`src/rtl/gray_sobel_pkg.sv`:
```
// Shared types and constants for the gray/Sobel frame sequencer slice.
// No logic, so it adds no latency.
// Carries no flow control of its own.
package gray_sobel_pkg;

   // Width of an RGB or bypass pixel throughout the datapath
   localparam int MAX_PIXEL_BITS = 24;

   typedef enum logic [1:0] {
      MODE_GRAY       = 2'b00,
      MODE_SOBEL      = 2'b01,
      MODE_GRAY_SOBEL = 2'b10,
      MODE_BYPASS     = 2'b11
   } mode_t;

   typedef enum logic [1:0] {
      IDLE  = 2'b00,
      FEED  = 2'b01,
      DRAIN = 2'b10,
      DONE  = 2'b11
   } seq_state_t;

   // Modes whose results come from the Sobel core, which is qualified by px_ready
   function automatic logic mode_uses_sobel(input mode_t m);
      return (m == MODE_SOBEL) || (m == MODE_GRAY_SOBEL);
   endfunction

endpackage

```
`src/rtl/gray_sobel_frame_seq_if.sv`:
```
// Bundle of the frame sequencer's control, pixel stream and datapath signals.
// Wires only, so there is no latency.
// Input stream uses valid/ready; the datapath return path has no backpressure.
interface gray_sobel_frame_seq_if;
   import gray_sobel_pkg::*;

   logic                      start_frame_i;
   logic                      abort_i;
   logic [1:0]                cfg_mode_i;
   logic                      in_valid_i;
   logic [MAX_PIXEL_BITS-1:0] in_pixel_i;
   logic                      in_ready_o;
   logic [1:0]                dp_select_o;
   logic                      dp_start_o;
   logic [MAX_PIXEL_BITS-1:0] dp_pixel_o;
   logic [MAX_PIXEL_BITS-1:0] dp_pixel_i;
   logic                      dp_px_ready_i;
   logic                      out_valid_o;
   logic [MAX_PIXEL_BITS-1:0] out_pixel_o;
   logic                      busy_o;
   logic                      done_o;
   logic                      err_o;

   // The sequencer itself
   modport slave (
      input  start_frame_i, abort_i, cfg_mode_i, in_valid_i, in_pixel_i,
             dp_pixel_i, dp_px_ready_i,
      output in_ready_o, dp_select_o, dp_start_o, dp_pixel_o,
             out_valid_o, out_pixel_o, busy_o, done_o, err_o
   );

   // The surroundings: pixel source, datapath and frame controller
   modport master (
      output start_frame_i, abort_i, cfg_mode_i, in_valid_i, in_pixel_i,
             dp_pixel_i, dp_px_ready_i,
      input  in_ready_o, dp_select_o, dp_start_o, dp_pixel_o,
             out_valid_o, out_pixel_o, busy_o, done_o, err_o
   );

endinterface

```
`src/rtl/valid_delay_line.sv`:
```
// Shift register that delays a valid strobe by DEPTH cycles, with sync clear.
// Latency: exactly DEPTH cycles from vld_i to vld_o.
// No backpressure; busy_o reports any valid still in flight.
module valid_delay_line #(
   parameter int DEPTH = 1
) (
   input  logic clk_i,
   input  logic nreset_i,
   input  logic clr_i,
   input  logic vld_i,
   output logic vld_o,
   output logic busy_o
);

   logic [DEPTH-1:0] sr_q;

   // Shift in the new valid each cycle; a clear drops everything in flight
   always_ff @(posedge clk_i or negedge nreset_i) begin
      if (!nreset_i) begin
         sr_q <= '0;
      end else if (clr_i) begin
         sr_q <= '0;
      end else begin
         sr_q <= DEPTH'({sr_q, vld_i});
      end
   end

   assign vld_o  = sr_q[DEPTH-1];
   assign busy_o = |sr_q;

endmodule

```
`src/rtl/gray_sobel_frame_seq.sv`:
```
// Frame sequencer: feeds one frame into the gray/Sobel datapath, flushes it, qualifies results.
// Latency: handshake->dp_start +1; bypass result +2; gray result +GRAY_LAT+2; Sobel result +1 after px_ready.
// Backpressure: in_ready only while feeding; results have no backpressure.
module gray_sobel_frame_seq
   import gray_sobel_pkg::*;
#(
   parameter int IMG_W         = 8,
   parameter int IMG_H         = 8,
   parameter int SOBEL_OUT_PX  = (IMG_W - 2) * (IMG_H - 2),
   parameter int GRAY_LAT      = 1,
   parameter int DRAIN_TIMEOUT = 64
) (
   input  logic                  clk_i,
   input  logic                  nreset_i,
   gray_sobel_frame_seq_if.slave sif
);

   localparam int NPIX = IMG_W * IMG_H;
   localparam int CW   = $clog2(NPIX + 1);
   localparam int DW   = $clog2(DRAIN_TIMEOUT + 1);
   localparam logic [CW-1:0] LAST_PX    = CW'(NPIX - 1);
   localparam logic [CW-1:0] SOBEL_N    = CW'(SOBEL_OUT_PX);
   localparam logic [DW-1:0] DRAIN_LAST = DW'(DRAIN_TIMEOUT - 1);

   seq_state_t                state_q, state_d;
   mode_t                     mode_q, mode_d;
   logic [CW-1:0]             in_cnt_q, in_cnt_d;
   logic [CW-1:0]             out_cnt_q, out_cnt_d;
   logic [DW-1:0]             drain_cnt_q, drain_cnt_d;
   logic                      dp_start_q, dp_start_d;
   logic [MAX_PIXEL_BITS-1:0] dp_pixel_q, dp_pixel_d;
   logic                      out_valid_q, out_valid_d;
   logic [MAX_PIXEL_BITS-1:0] out_pixel_q, out_pixel_d;
   logic                      err_q, err_d;
   logic                      vdl_clr, vdl_vld, vdl_busy;
   logic                      hs, sobel_mode, frame_active, pipe_empty;

   // Gray results arrive GRAY_LAT cycles after the start strobe that produced them
   valid_delay_line #(.DEPTH(GRAY_LAT)) u_gray_vdl (
      .clk_i    (clk_i),
      .nreset_i (nreset_i),
      .clr_i    (vdl_clr),
      .vld_i    (dp_start_q),
      .vld_o    (vdl_vld),
      .busy_o   (vdl_busy)
   );

   assign hs           = sif.in_valid_i & (state_q == FEED);
   assign sobel_mode   = mode_uses_sobel(mode_q);
   assign frame_active = (state_q == FEED) || (state_q == DRAIN);
   // Bypass results are captured straight off dp_start, so only the start strobe matters there
   assign pipe_empty   = ~dp_start_q & ((mode_q == MODE_BYPASS) | ~vdl_busy);

   // Next state, counters, datapath drive and result qualification
   always_comb begin
      state_d     = state_q;
      mode_d      = mode_q;
      in_cnt_d    = in_cnt_q;
      out_cnt_d   = out_cnt_q;
      drain_cnt_d = drain_cnt_q;
      dp_start_d  = 1'b0;
      dp_pixel_d  = dp_pixel_q;
      out_valid_d = 1'b0;
      out_pixel_d = out_pixel_q;
      err_d       = err_q;
      vdl_clr     = 1'b0;

      if (sif.abort_i) begin
         // Abort beats every transition, including a coincident start
         state_d = IDLE;
         vdl_clr = 1'b1;
      end else begin
         // Sobel results are counted; px_ready beyond the frame's quota is dropped
         if (sobel_mode) begin
            if (frame_active && sif.dp_px_ready_i && (out_cnt_q < SOBEL_N)) begin
               out_valid_d = 1'b1;
               out_cnt_d   = out_cnt_q + CW'(1);
            end
         end else if (mode_q == MODE_BYPASS) begin
            out_valid_d = dp_start_q;
         end else begin
            out_valid_d = vdl_vld;
         end
         if (out_valid_d) begin
            out_pixel_d = sif.dp_pixel_i;
         end

         case (state_q)
            IDLE: begin
               if (sif.start_frame_i) begin
                  mode_d      = mode_t'(sif.cfg_mode_i);
                  in_cnt_d    = '0;
                  out_cnt_d   = '0;
                  drain_cnt_d = '0;
                  err_d       = 1'b0;
                  vdl_clr     = 1'b1;
                  state_d     = FEED;
               end
            end
            FEED: begin
               if (hs) begin
                  in_cnt_d   = in_cnt_q + CW'(1);
                  dp_start_d = 1'b1;
                  dp_pixel_d = sif.in_pixel_i;
                  if (in_cnt_q == LAST_PX) begin
                     drain_cnt_d = '0;
                     state_d     = DRAIN;
                  end
               end
            end
            DRAIN: begin
               if (sobel_mode ? (out_cnt_q == SOBEL_N) : pipe_empty) begin
                  state_d = DONE;
               end else if (drain_cnt_q == DRAIN_LAST) begin
                  err_d   = 1'b1;
                  state_d = DONE;
               end else begin
                  drain_cnt_d = drain_cnt_q + DW'(1);
                  // Zero pixels push the last window rows out of the Sobel line buffers
                  if (sobel_mode) begin
                     dp_start_d = 1'b1;
                     dp_pixel_d = '0;
                  end
               end
            end
            DONE: begin
               state_d = IDLE;
            end
            default: begin
               state_d = IDLE;
            end
         endcase
      end
   end

   // State, counters and registered outputs
   always_ff @(posedge clk_i or negedge nreset_i) begin
      if (!nreset_i) begin
         state_q     <= IDLE;
         mode_q      <= MODE_GRAY;
         in_cnt_q    <= '0;
         out_cnt_q   <= '0;
         drain_cnt_q <= '0;
         dp_start_q  <= 1'b0;
         dp_pixel_q  <= '0;
         out_valid_q <= 1'b0;
         out_pixel_q <= '0;
         err_q       <= 1'b0;
      end else begin
         state_q     <= state_d;
         mode_q      <= mode_d;
         in_cnt_q    <= in_cnt_d;
         out_cnt_q   <= out_cnt_d;
         drain_cnt_q <= drain_cnt_d;
         dp_start_q  <= dp_start_d;
         dp_pixel_q  <= dp_pixel_d;
         out_valid_q <= out_valid_d;
         out_pixel_q <= out_pixel_d;
         err_q       <= err_d;
      end
   end

   assign sif.in_ready_o  = (state_q == FEED);
   assign sif.dp_select_o = mode_q;
   assign sif.dp_start_o  = dp_start_q;
   assign sif.dp_pixel_o  = dp_pixel_q;
   assign sif.out_valid_o = out_valid_q;
   assign sif.out_pixel_o = out_pixel_q;
   assign sif.busy_o      = (state_q != IDLE);
   assign sif.done_o      = (state_q == DONE);
   assign sif.err_o       = err_q;

endmodule

```
`src/flat_wrapper.sv`:
```
// flat-port wrapper written by rule: the top's interface ports become plain ports
module gray_sobel_frame_seq_flat import gray_sobel_pkg::*;
#(
   parameter int IMG_W         = 8,
   parameter int IMG_H         = 8,
   parameter int SOBEL_OUT_PX  = (IMG_W - 2) * (IMG_H - 2),
   parameter int GRAY_LAT      = 1,
   parameter int DRAIN_TIMEOUT = 64
)
  (clk_i, nreset_i, sif_start_frame_i, sif_abort_i, sif_cfg_mode_i, sif_in_valid_i, sif_in_pixel_i, sif_dp_pixel_i, sif_dp_px_ready_i, sif_in_ready_o, sif_dp_select_o, sif_dp_start_o, sif_dp_pixel_o, sif_out_valid_o, sif_out_pixel_o, sif_busy_o, sif_done_o, sif_err_o);
  gray_sobel_frame_seq_if sif_i ();
  input  logic clk_i;
  input  logic nreset_i;
  input wire logic [$bits(sif_i.start_frame_i)-1:0] sif_start_frame_i;
  input wire logic [$bits(sif_i.abort_i)-1:0] sif_abort_i;
  input wire logic [$bits(sif_i.cfg_mode_i)-1:0] sif_cfg_mode_i;
  input wire logic [$bits(sif_i.in_valid_i)-1:0] sif_in_valid_i;
  input wire logic [$bits(sif_i.in_pixel_i)-1:0] sif_in_pixel_i;
  input wire logic [$bits(sif_i.dp_pixel_i)-1:0] sif_dp_pixel_i;
  input wire logic [$bits(sif_i.dp_px_ready_i)-1:0] sif_dp_px_ready_i;
  output wire logic [$bits(sif_i.in_ready_o)-1:0] sif_in_ready_o;
  output wire logic [$bits(sif_i.dp_select_o)-1:0] sif_dp_select_o;
  output wire logic [$bits(sif_i.dp_start_o)-1:0] sif_dp_start_o;
  output wire logic [$bits(sif_i.dp_pixel_o)-1:0] sif_dp_pixel_o;
  output wire logic [$bits(sif_i.out_valid_o)-1:0] sif_out_valid_o;
  output wire logic [$bits(sif_i.out_pixel_o)-1:0] sif_out_pixel_o;
  output wire logic [$bits(sif_i.busy_o)-1:0] sif_busy_o;
  output wire logic [$bits(sif_i.done_o)-1:0] sif_done_o;
  output wire logic [$bits(sif_i.err_o)-1:0] sif_err_o;
  assign sif_i.start_frame_i = sif_start_frame_i;
  assign sif_i.abort_i = sif_abort_i;
  assign sif_i.cfg_mode_i = sif_cfg_mode_i;
  assign sif_i.in_valid_i = sif_in_valid_i;
  assign sif_i.in_pixel_i = sif_in_pixel_i;
  assign sif_i.dp_pixel_i = sif_dp_pixel_i;
  assign sif_i.dp_px_ready_i = sif_dp_px_ready_i;
  assign sif_in_ready_o = sif_i.in_ready_o;
  assign sif_dp_select_o = sif_i.dp_select_o;
  assign sif_dp_start_o = sif_i.dp_start_o;
  assign sif_dp_pixel_o = sif_i.dp_pixel_o;
  assign sif_out_valid_o = sif_i.out_valid_o;
  assign sif_out_pixel_o = sif_i.out_pixel_o;
  assign sif_busy_o = sif_i.busy_o;
  assign sif_done_o = sif_i.done_o;
  assign sif_err_o = sif_i.err_o;
  gray_sobel_frame_seq #(.IMG_W(IMG_W), .IMG_H(IMG_H), .SOBEL_OUT_PX(SOBEL_OUT_PX), .GRAY_LAT(GRAY_LAT), .DRAIN_TIMEOUT(DRAIN_TIMEOUT)) u_core (.clk_i(clk_i), .nreset_i(nreset_i), .sif(sif_i));
endmodule
```
`config.mk`:
```
export PLATFORM = asap7
export DESIGN_NAME = gray_sobel_frame_seq_flat
export DESIGN_NICKNAME = d
export VERILOG_FILES = /design/src/rtl/gray_sobel_pkg.sv /design/src/rtl/gray_sobel_frame_seq_if.sv /design/src/rtl/valid_delay_line.sv /design/src/rtl/gray_sobel_frame_seq.sv /design/src/flat_wrapper.sv
export SDC_FILE = /design/constraint.sdc
export NUM_CORES = 1
export LEC_CHECK = 0
export ABC_CLOCK_PERIOD_IN_PS = 650
export BUFFER_PORTS_ARGS = -buffer_cell BUFx2_ASAP7_75t_R
export CORE_MARGIN = 1.2
export CORE_UTILIZATION = 50
export CORNER = BC
export DETAILED_ROUTE_END_ITERATION = 12
export GPL_TIMING_DRIVEN = 0
export PLACE_DENSITY = 0.77
export SLEW_MARGIN = 20
export SYNTH_ARGS = -nofsm -noshare
export SYNTH_HDL_FRONTEND = slang
export SYNTH_SLANG_ARGS = --single-unit
```
`constraint.sdc`:
```
# times in ps, capacitances in fF
create_clock -name clk_i -period 650 [get_ports clk_i]
set_input_delay 65 -clock clk_i [delete_from_list [all_inputs] [get_ports clk_i]]
set_output_delay 65 -clock clk_i [all_outputs]
set_load 2 [all_outputs]
```
==> results.py, run 1 <==
metrics = {
    "drt": {
        "wl_per_cell_um": 1.71,
        "via_per_inst": 6.15,
        "vias": 3942,
        "ant_nets": 0,
        "drc_errors": 0,
        "drt_iter0_markers": 98,
        "wirelength_mm": 1.09,
        "drt_first_pass_iters": 4,
    },
    "placement": {
        "port_buffers": 110,
        "dpl_worst_slack_ps": 406,
        "dp_cells": 623,
        "gp_congestion": 0.545,
        "dp_hpwl_um": 827,
    },
    "timing": {
        "slew_violations": 0,
        "period_share": 0.380,
        "setup_viol": 0,
        "tightest_slew_ps": 70.7,
        "slew-limit-headroom": 0.779,
        "fin_crit_ps": 247,
        "finalWorstSetupSlack_ps": 403,
        "finClkSkew_ps": 5.74,
        "finalHoldViolations": 0,
        "finalSetupTns_ps": 0,
        "rsz0062_at_grt": "false",
        "clock.fmax_mhz": 4050,
    },
    "worst_setup_path": {
        "required_ps": 685,
        "worst_setup_path_end_kind": "register",
        "ff2ff_setup_slack_ps": 403,
        "cp_data_arrival_time_ps": 282,
        "startpoint_type": "register",
        "cp_max_fo": 10,
        "critPathKind": "reg -> reg",
        "r2r_cells": 6,
    },
    "clocking": {
        "cts-root-buf": "BUFx2",
        "cts.sinks": 77,
        "post_cts_resize_count": 0,
        "htree_levels": 3,
        "cts_tree": "built",
        "clk_latency_ps": 49,
        "cts_inserted_buffers": 9,
        "path_clk_slew_ps": 30,
        "cts_hold_buf": 0,
        "cts_setup_buffers": 0,
        "clock_path_buffers": 2,
    },
    "layout": {
        "area_growth_pct": 29.3,
        "nFillCells": 559,
        "nets": 616,
        "finalNonFillerCells": 641,
        "diodes": 0,
        "drive_above_1_share": 0.386,
    },
    "yosys": {
        "ys_dominant_reg_cell": "DFFASRHQNx1",
        "yosysWarnings": 1,
        "ys_ff_latch": 77,
        "synth_area_um2": 54.8,
        "synth_top_area_frac": 0.532,
        "synthCells": 361,
        "ys_seq_area_frac": 0.532,
        "yosys.area.top_type": "DFFASRHQNx1",
        "synth.area.top_cells": "DFFASRHQNx1 (53%), INVx1 (6.0%), AND2x2 (5.3%)",
        "async_flop_share": 1.00,
        "synth.distinct_cells": 36,
        "syn_avg_cell_area_um2": 0.152,
    },
    "global_routing": {
        "grt_pass1_wl_mm": 1.77,
        "grt_pass1_vias": 3789,
        "gr-total-overflow": 0,
        "track_usage": 0.0817,
        "grt_max_degree": 78,
    },
    "outcome": {
        "outcome": "completed",
    },
    "floorplanning": {
        "ios": 112,
        "core_area_um2": 107,
        "die_h_um": 12.9,
        "rows": 38,
        "initial_core_util": 0.513,
        "dieArea_um2": 166,
        "die_width_um": 12.9,
    },
    "power_and_ir_drop": {
        "powerDensity_nw_per_um2": 8110,
        "ir_drop_mv": 3.65,
        "power.total_uw": 575,
        "total_leakage_power_nw": 32.3,
    },
    "worst_hold_path": {
        "hp-class": "in -> async",
    },
    "flow_run": {
        "maxCapViolations": 0,
    },
}
power by group:
| part | switching [mW] | total [mW] | internal, mW | leakage (nW) |
|---|---|---|---|---|
| combinational | 0.112 | 0.239 | 0.126 | 22.8 |
| sequential | 0.0188 | 0.230 | 0.212 | 8.40 |
| clock | 0.0688 | 0.106 | 0.0374 | 1.05 |
| total | 0.200 | 0.575 | 0.375 | 32.3 |
Yosys cell counts (all sizes together), types with 3 or more instances:
master / count
AO22: 24
AOI21: 4
BUF: 16
OR3: 10
NAND2: 12
OR2: 3
XOR2: 5
AND2: 33
AND3: 14
OA21: 6
INV: 76
NOR3: 4
OR4: 9
OAI21: 8
DFFASRHQN: 77
NOR2: 7
OR5: 3
AO21: 31
layout by cell type, fill, tap and decap left out, types with 3 or more instances in the layout:
cell type,Yosys,layout
NOR3x1,4,4
TIEHIx1,1,77
DFFASRHQNx1,77,77
AND2x2,33,33
OAI21x1,8,8
AO22x1,5,5
OR4x1,9,9
INVx1,75,75
NOR2x1,7,7
BUFx6f,5,5
AO22x2,19,19
AOI21x1,4,4
AO21x1,31,31
AND3x1,14,14
OR3x1,9,9
OR2x2,3,3
OA21x2,6,6
BUFx2,9,129
NAND2x1,12,12
XOR2x2,3,3
OR5x1,3,3
final timing paths:
path,end,start
worst max-delay path,u_core.sif.dp_pixel_o[11],u_core.drain_cnt_q[1]
worst max register to register,u_core.sif.dp_pixel_o[11],u_core.drain_cnt_q[1]
min in group clk_i,u_core.sif.dp_pixel_o[22],sif_in_pixel_i[22]
worst min register to register,u_core.drain_cnt_q[6],u_core.drain_cnt_q[6]
worst min-delay path,u_core.sif.out_pixel_o[13],nreset_i
max in group asynchronous,u_core.drain_cnt_q[0],nreset_i
per-stage QoR:
step / utilization / instance area (µm²) / hold slack (ps)
global route: 0.663 / 70.9 / 15.5
detailed placement: 0.639 / 68.4 / 41.1
global placement: 0.639 / 68.4 / 39.9
CTS: 0.657 / 70.2 / 22.5
floorplan: - / 58.1 / 38.2
finish: 0.663 / 70.9 / 18.9
cell families (layout without fill, tap and decap cells):
family | after synthesis | count (layout) | synth area share
simple gates | 100 | 100 | 0.173
compound gates | 84 | 84 | 0.183
other cells | 1 | 77 | 0.000798
flops | 77 | 77 | 0.532
xor+xnor | 7 | 7 | 0.0210
buf+inv | 92 | 220 | 0.0894
routing by layer:
metal  track usage  vias to the layer above  routed length [µm]
M1               -                     1498                   -
M2           0.196                     2107                 417
M3           0.149                      271                 490
M4          0.0282                       66                 125
M5          0.0327                        0                  60
M6               0                        0                   0
M7               0                        -                   0
critical path, cell delays in order (launching register included):
cell	delay [ps]
DFFASRHQNx1	61
OR4x1	41
OR4x1	40
OAI21x1	25
OR3x2	27
BUFx6f	18
AO22x2	18
state kept, by name (all words and copies together) (netlist names):
name,count
u_core.out_cnt_q,7
u_core.u_gray_vdl.busy_o,1
u_core.sif.dp_pixel_o,24
u_core.sif.out_valid_o,1
u_core.sif.err_o,1
u_core.sif.dp_select_o,2
u_core.in_cnt_q,7
u_core.drain_cnt_q,7
u_core.state_q,2
u_core.sif.dp_start_o,1
u_core.sif.out_pixel_o,24
layout make-up:
class                   count  area [µm²]  share of cell area
flip-flops and latches     77        29.2               0.412
well taps                  76        2.22              0.0313
repair buffers            112        8.66               0.122
clock buffers              11       0.962              0.0136
multi-input cells         191        20.7               0.292
clock inverters             5       0.904              0.0128
inverters                  76        3.34              0.0471
plain buffers              16        1.56              0.0220
tie cells                  77        3.37              0.0475
No activity file was read; power rests on OpenSTA's default activity.
==> inputs of run 2 (changes only) <==
ABC_CLOCK_PERIOD_IN_PS = 250   (was 650)
clock period = 250 ps   (was 650 ps; I/O delays follow)
==> run 2 against run 1 <==
Net effect:
- sequential share of layout area down 4.1 points
- combinational power rose to 2.8 times the previous value
- critical endpoint unchanged
- via count up 14%
- global-route usage up 1.2 points
- largest cell class unchanged
- hold slack worse by 13 ps
- design area up 11%
- critical path type unchanged
- critical path depth unchanged
- cell count up 17%
- sequential power rose to 2.6 times the previous value
- fmax up 1.8%
==> results.py, run 2 (synthesis gave the netlist of run 1 again) <==
metrics = {
    "power_and_ir_drop": {
        "total_leakage_power_nw": 37.2,
        "powerDensity_nw_per_um2": 19600,
        "ir_drop_mv": 9.33,
        "power.total_mw": 1.54,
    },
    "floorplanning": {
        "rows": 38,
        "dieArea_um2": 166,
        "die_width_um": 12.9,
        "core_area_um2": 107,
        "ios": 112,
        "die_h_um": 12.9,
        "initial_core_util": 0.513,
    },
    "layout": {
        "multi_input_area_um2": 20.7,
        "diodes": 0,
        "drive_above_1_share": 0.483,
        "area_growth_pct": 43.5,
        "nFillCells": 499,
        "final_common_cell": "BUFx2",
        "layout_common_cells": "BUFx2 (232), DFFASRHQNx1 (77), TIEHIx1 (77)",
        "nets": 722,
        "ff_latch_area_um2": 29.2,
    },
    "global_routing": {
        "grt_max_degree": 78,
        "track_usage": 0.0938,
        "grt_pass1_wl_mm": 2.04,
        "grt_pass1_vias": 4311,
        "gr-total-overflow": 0,
    },
    "worst_setup_path": {
        "slowest_stage": "DFFASRHQNx1",
        "path_delay_family": "simple AND/OR/NAND/NOR gates",
        "cp-startpoint": "u_core.drain_cnt_q[2]",
        "worst_setup_path_end_kind": "register",
        "endpoint": "u_core.sif.dp_pixel_o[11]",
        "worstReg2RegStart": "u_core.drain_cnt_q[2]",
        "cp.depth": 6,
        "path_buf_inv": 1,
        "required_ps": 285,
        "ff2ff_setup_slack_ps": 7,
        "critPathKind": "reg -> reg",
        "cp_data_arrival_time_ps": 278,
        "startpoint_type": "register",
        "critPathMaxStageDelay_ps": 57,
        "rr_endpoint": "u_core.sif.dp_pixel_o[11]",
        "cpMostUsedCell": "OR4x1",
        "cp_max_fo": 10,
        "r2r_cells": 6,
        "crit_chain": "OR4x1 -> OR4x1 -> OAI21x1 -> OR3x2 -> BUFx6f -> AO22x2",
    },
    "timing": {
        "hold_ws_ps": 5.73,
        "finalSetupTns_ps": 0,
        "rsz0062_at_grt": "false",
        "finClkSkew_ps": 5.92,
        "period_share": 0.972,
        "clock.fmax_mhz": 4120,
        "tightest_slew_ps": 69.7,
        "fin_crit_ps": 243,
        "finalHoldViolations": 0,
        "setup_viol": 0,
        "slew_violations": 0,
        "slew-limit-headroom": 0.782,
    },
    "drt": {
        "wl_per_cell_um": 1.67,
        "drt_first_pass_iters": 4,
        "ant_nets": 0,
        "drt_iter0_markers": 108,
        "vias": 4495,
        "drc_errors": 0,
        "wirelength_mm": 1.25,
        "via_per_inst": 6.02,
    },
    "clocking": {
        "cts-root-buf": "BUFx2",
        "cts.sinks": 77,
        "post_cts_resize_count": 0,
        "htree_levels": 3,
        "clock_path_buffers": 2,
        "clk_latency_ps": 50,
        "path_clk_slew_ps": 30,
        "cts_inserted_buffers": 9,
        "cts_tree": "built",
    },
    "worst_hold_path": {
        "hp-class": "in -> reg",
    },
    "placement": {
        "dp_hpwl_um": 827,
        "port_buffers": 110,
        "gp_congestion": 0.545,
    },
    "outcome": {
        "outcome": "completed",
    },
    "flow_run": {
        "maxCapViolations": 0,
    },
}
==> run 2: cell types whose count changed in the layout (fill, tap and decap cells not counted), sizes merged <==
cell,change
BUF,+106
==> run 2: how the worst min path moves through the flow <==
| stage | cells after the start | endpoint | start |
|---|---|---|---|
| floorplan | 0 | u_core.drain_cnt_q[0] | nreset_i |
| global placement | 2 | u_core.sif.dp_pixel_o[19] | sif_in_pixel_i[19] |
| detailed placement | 2 | u_core.sif.dp_pixel_o[22] | sif_in_pixel_i[22] |
| CTS | 4 | u_core.sif.dp_select_o[1] | sif_cfg_mode_i[1] |
| global route | 4 | u_core.sif.dp_select_o[1] | sif_cfg_mode_i[1] |
| finish | 4 | u_core.sif.dp_select_o[1] | sif_cfg_mode_i[1] |
==> run 2: final cells by class <==
cell class              count  share of cell area
multi-input cells         191               0.263
tie cells                  77              0.0428
clock buffers              11              0.0122
well taps                  76              0.0282
plain buffers              16              0.0198
inverters                  76              0.0424
repair buffers            218               0.209
clock inverters             5              0.0115
flip-flops and latches     77               0.371
==> run 2: worst min-delay path: cells and delay by family <==
kind / cells / cell delay (ps)
buf+inv: 2 / 22
compound gates: 1 / 12
simple gates: 1 / 11
==> run 2: repair_timing <==
| action | in CTS | in global routing |
|---|---|---|
| endpoints found under the hold margin | 53 | 17 |
| setup endpoints to repair | 0 | 19 |
| hold buffers | 100 | 3 |
| setup buffers | 0 | 3 |
==> run 2: per-stage QoR <==
step	utilization	instance area (µm²)	cells	setup WS [ps]
after floorplan	-	58.1	437	27.9
after global placement	0.639	68.4	623	11.8
final	0.736	78.7	747	7.08
after global routing	0.736	78.7	747	0.865
after CTS	0.725	77.5	739	5.44
after detailed placement	0.639	68.4	623	10.7
==> run 2: metal layers <==
| layer | GRT usage | wire, µm | vias up |
|---|---|---|---|
| M5 | 0.0308 | 56 | 0 |
| M2 | 0.217 | 447 | 2365 |
| M6 | 0 | 0 | 0 |
| M4 | 0.0289 | 149 | 63 |
| M3 | 0.185 | 594 | 357 |
| M1 | - | - | 1710 |
| M7 | 0 | 0 | - |
==> run 2: report_power, final <==
group / total, mW / switching [mW] / internal, mW
Sequential: 0.600 / 0.0497 / 0.550
Clock: 0.276 / 0.179 / 0.0973
Combinational: 0.663 / 0.308 / 0.355
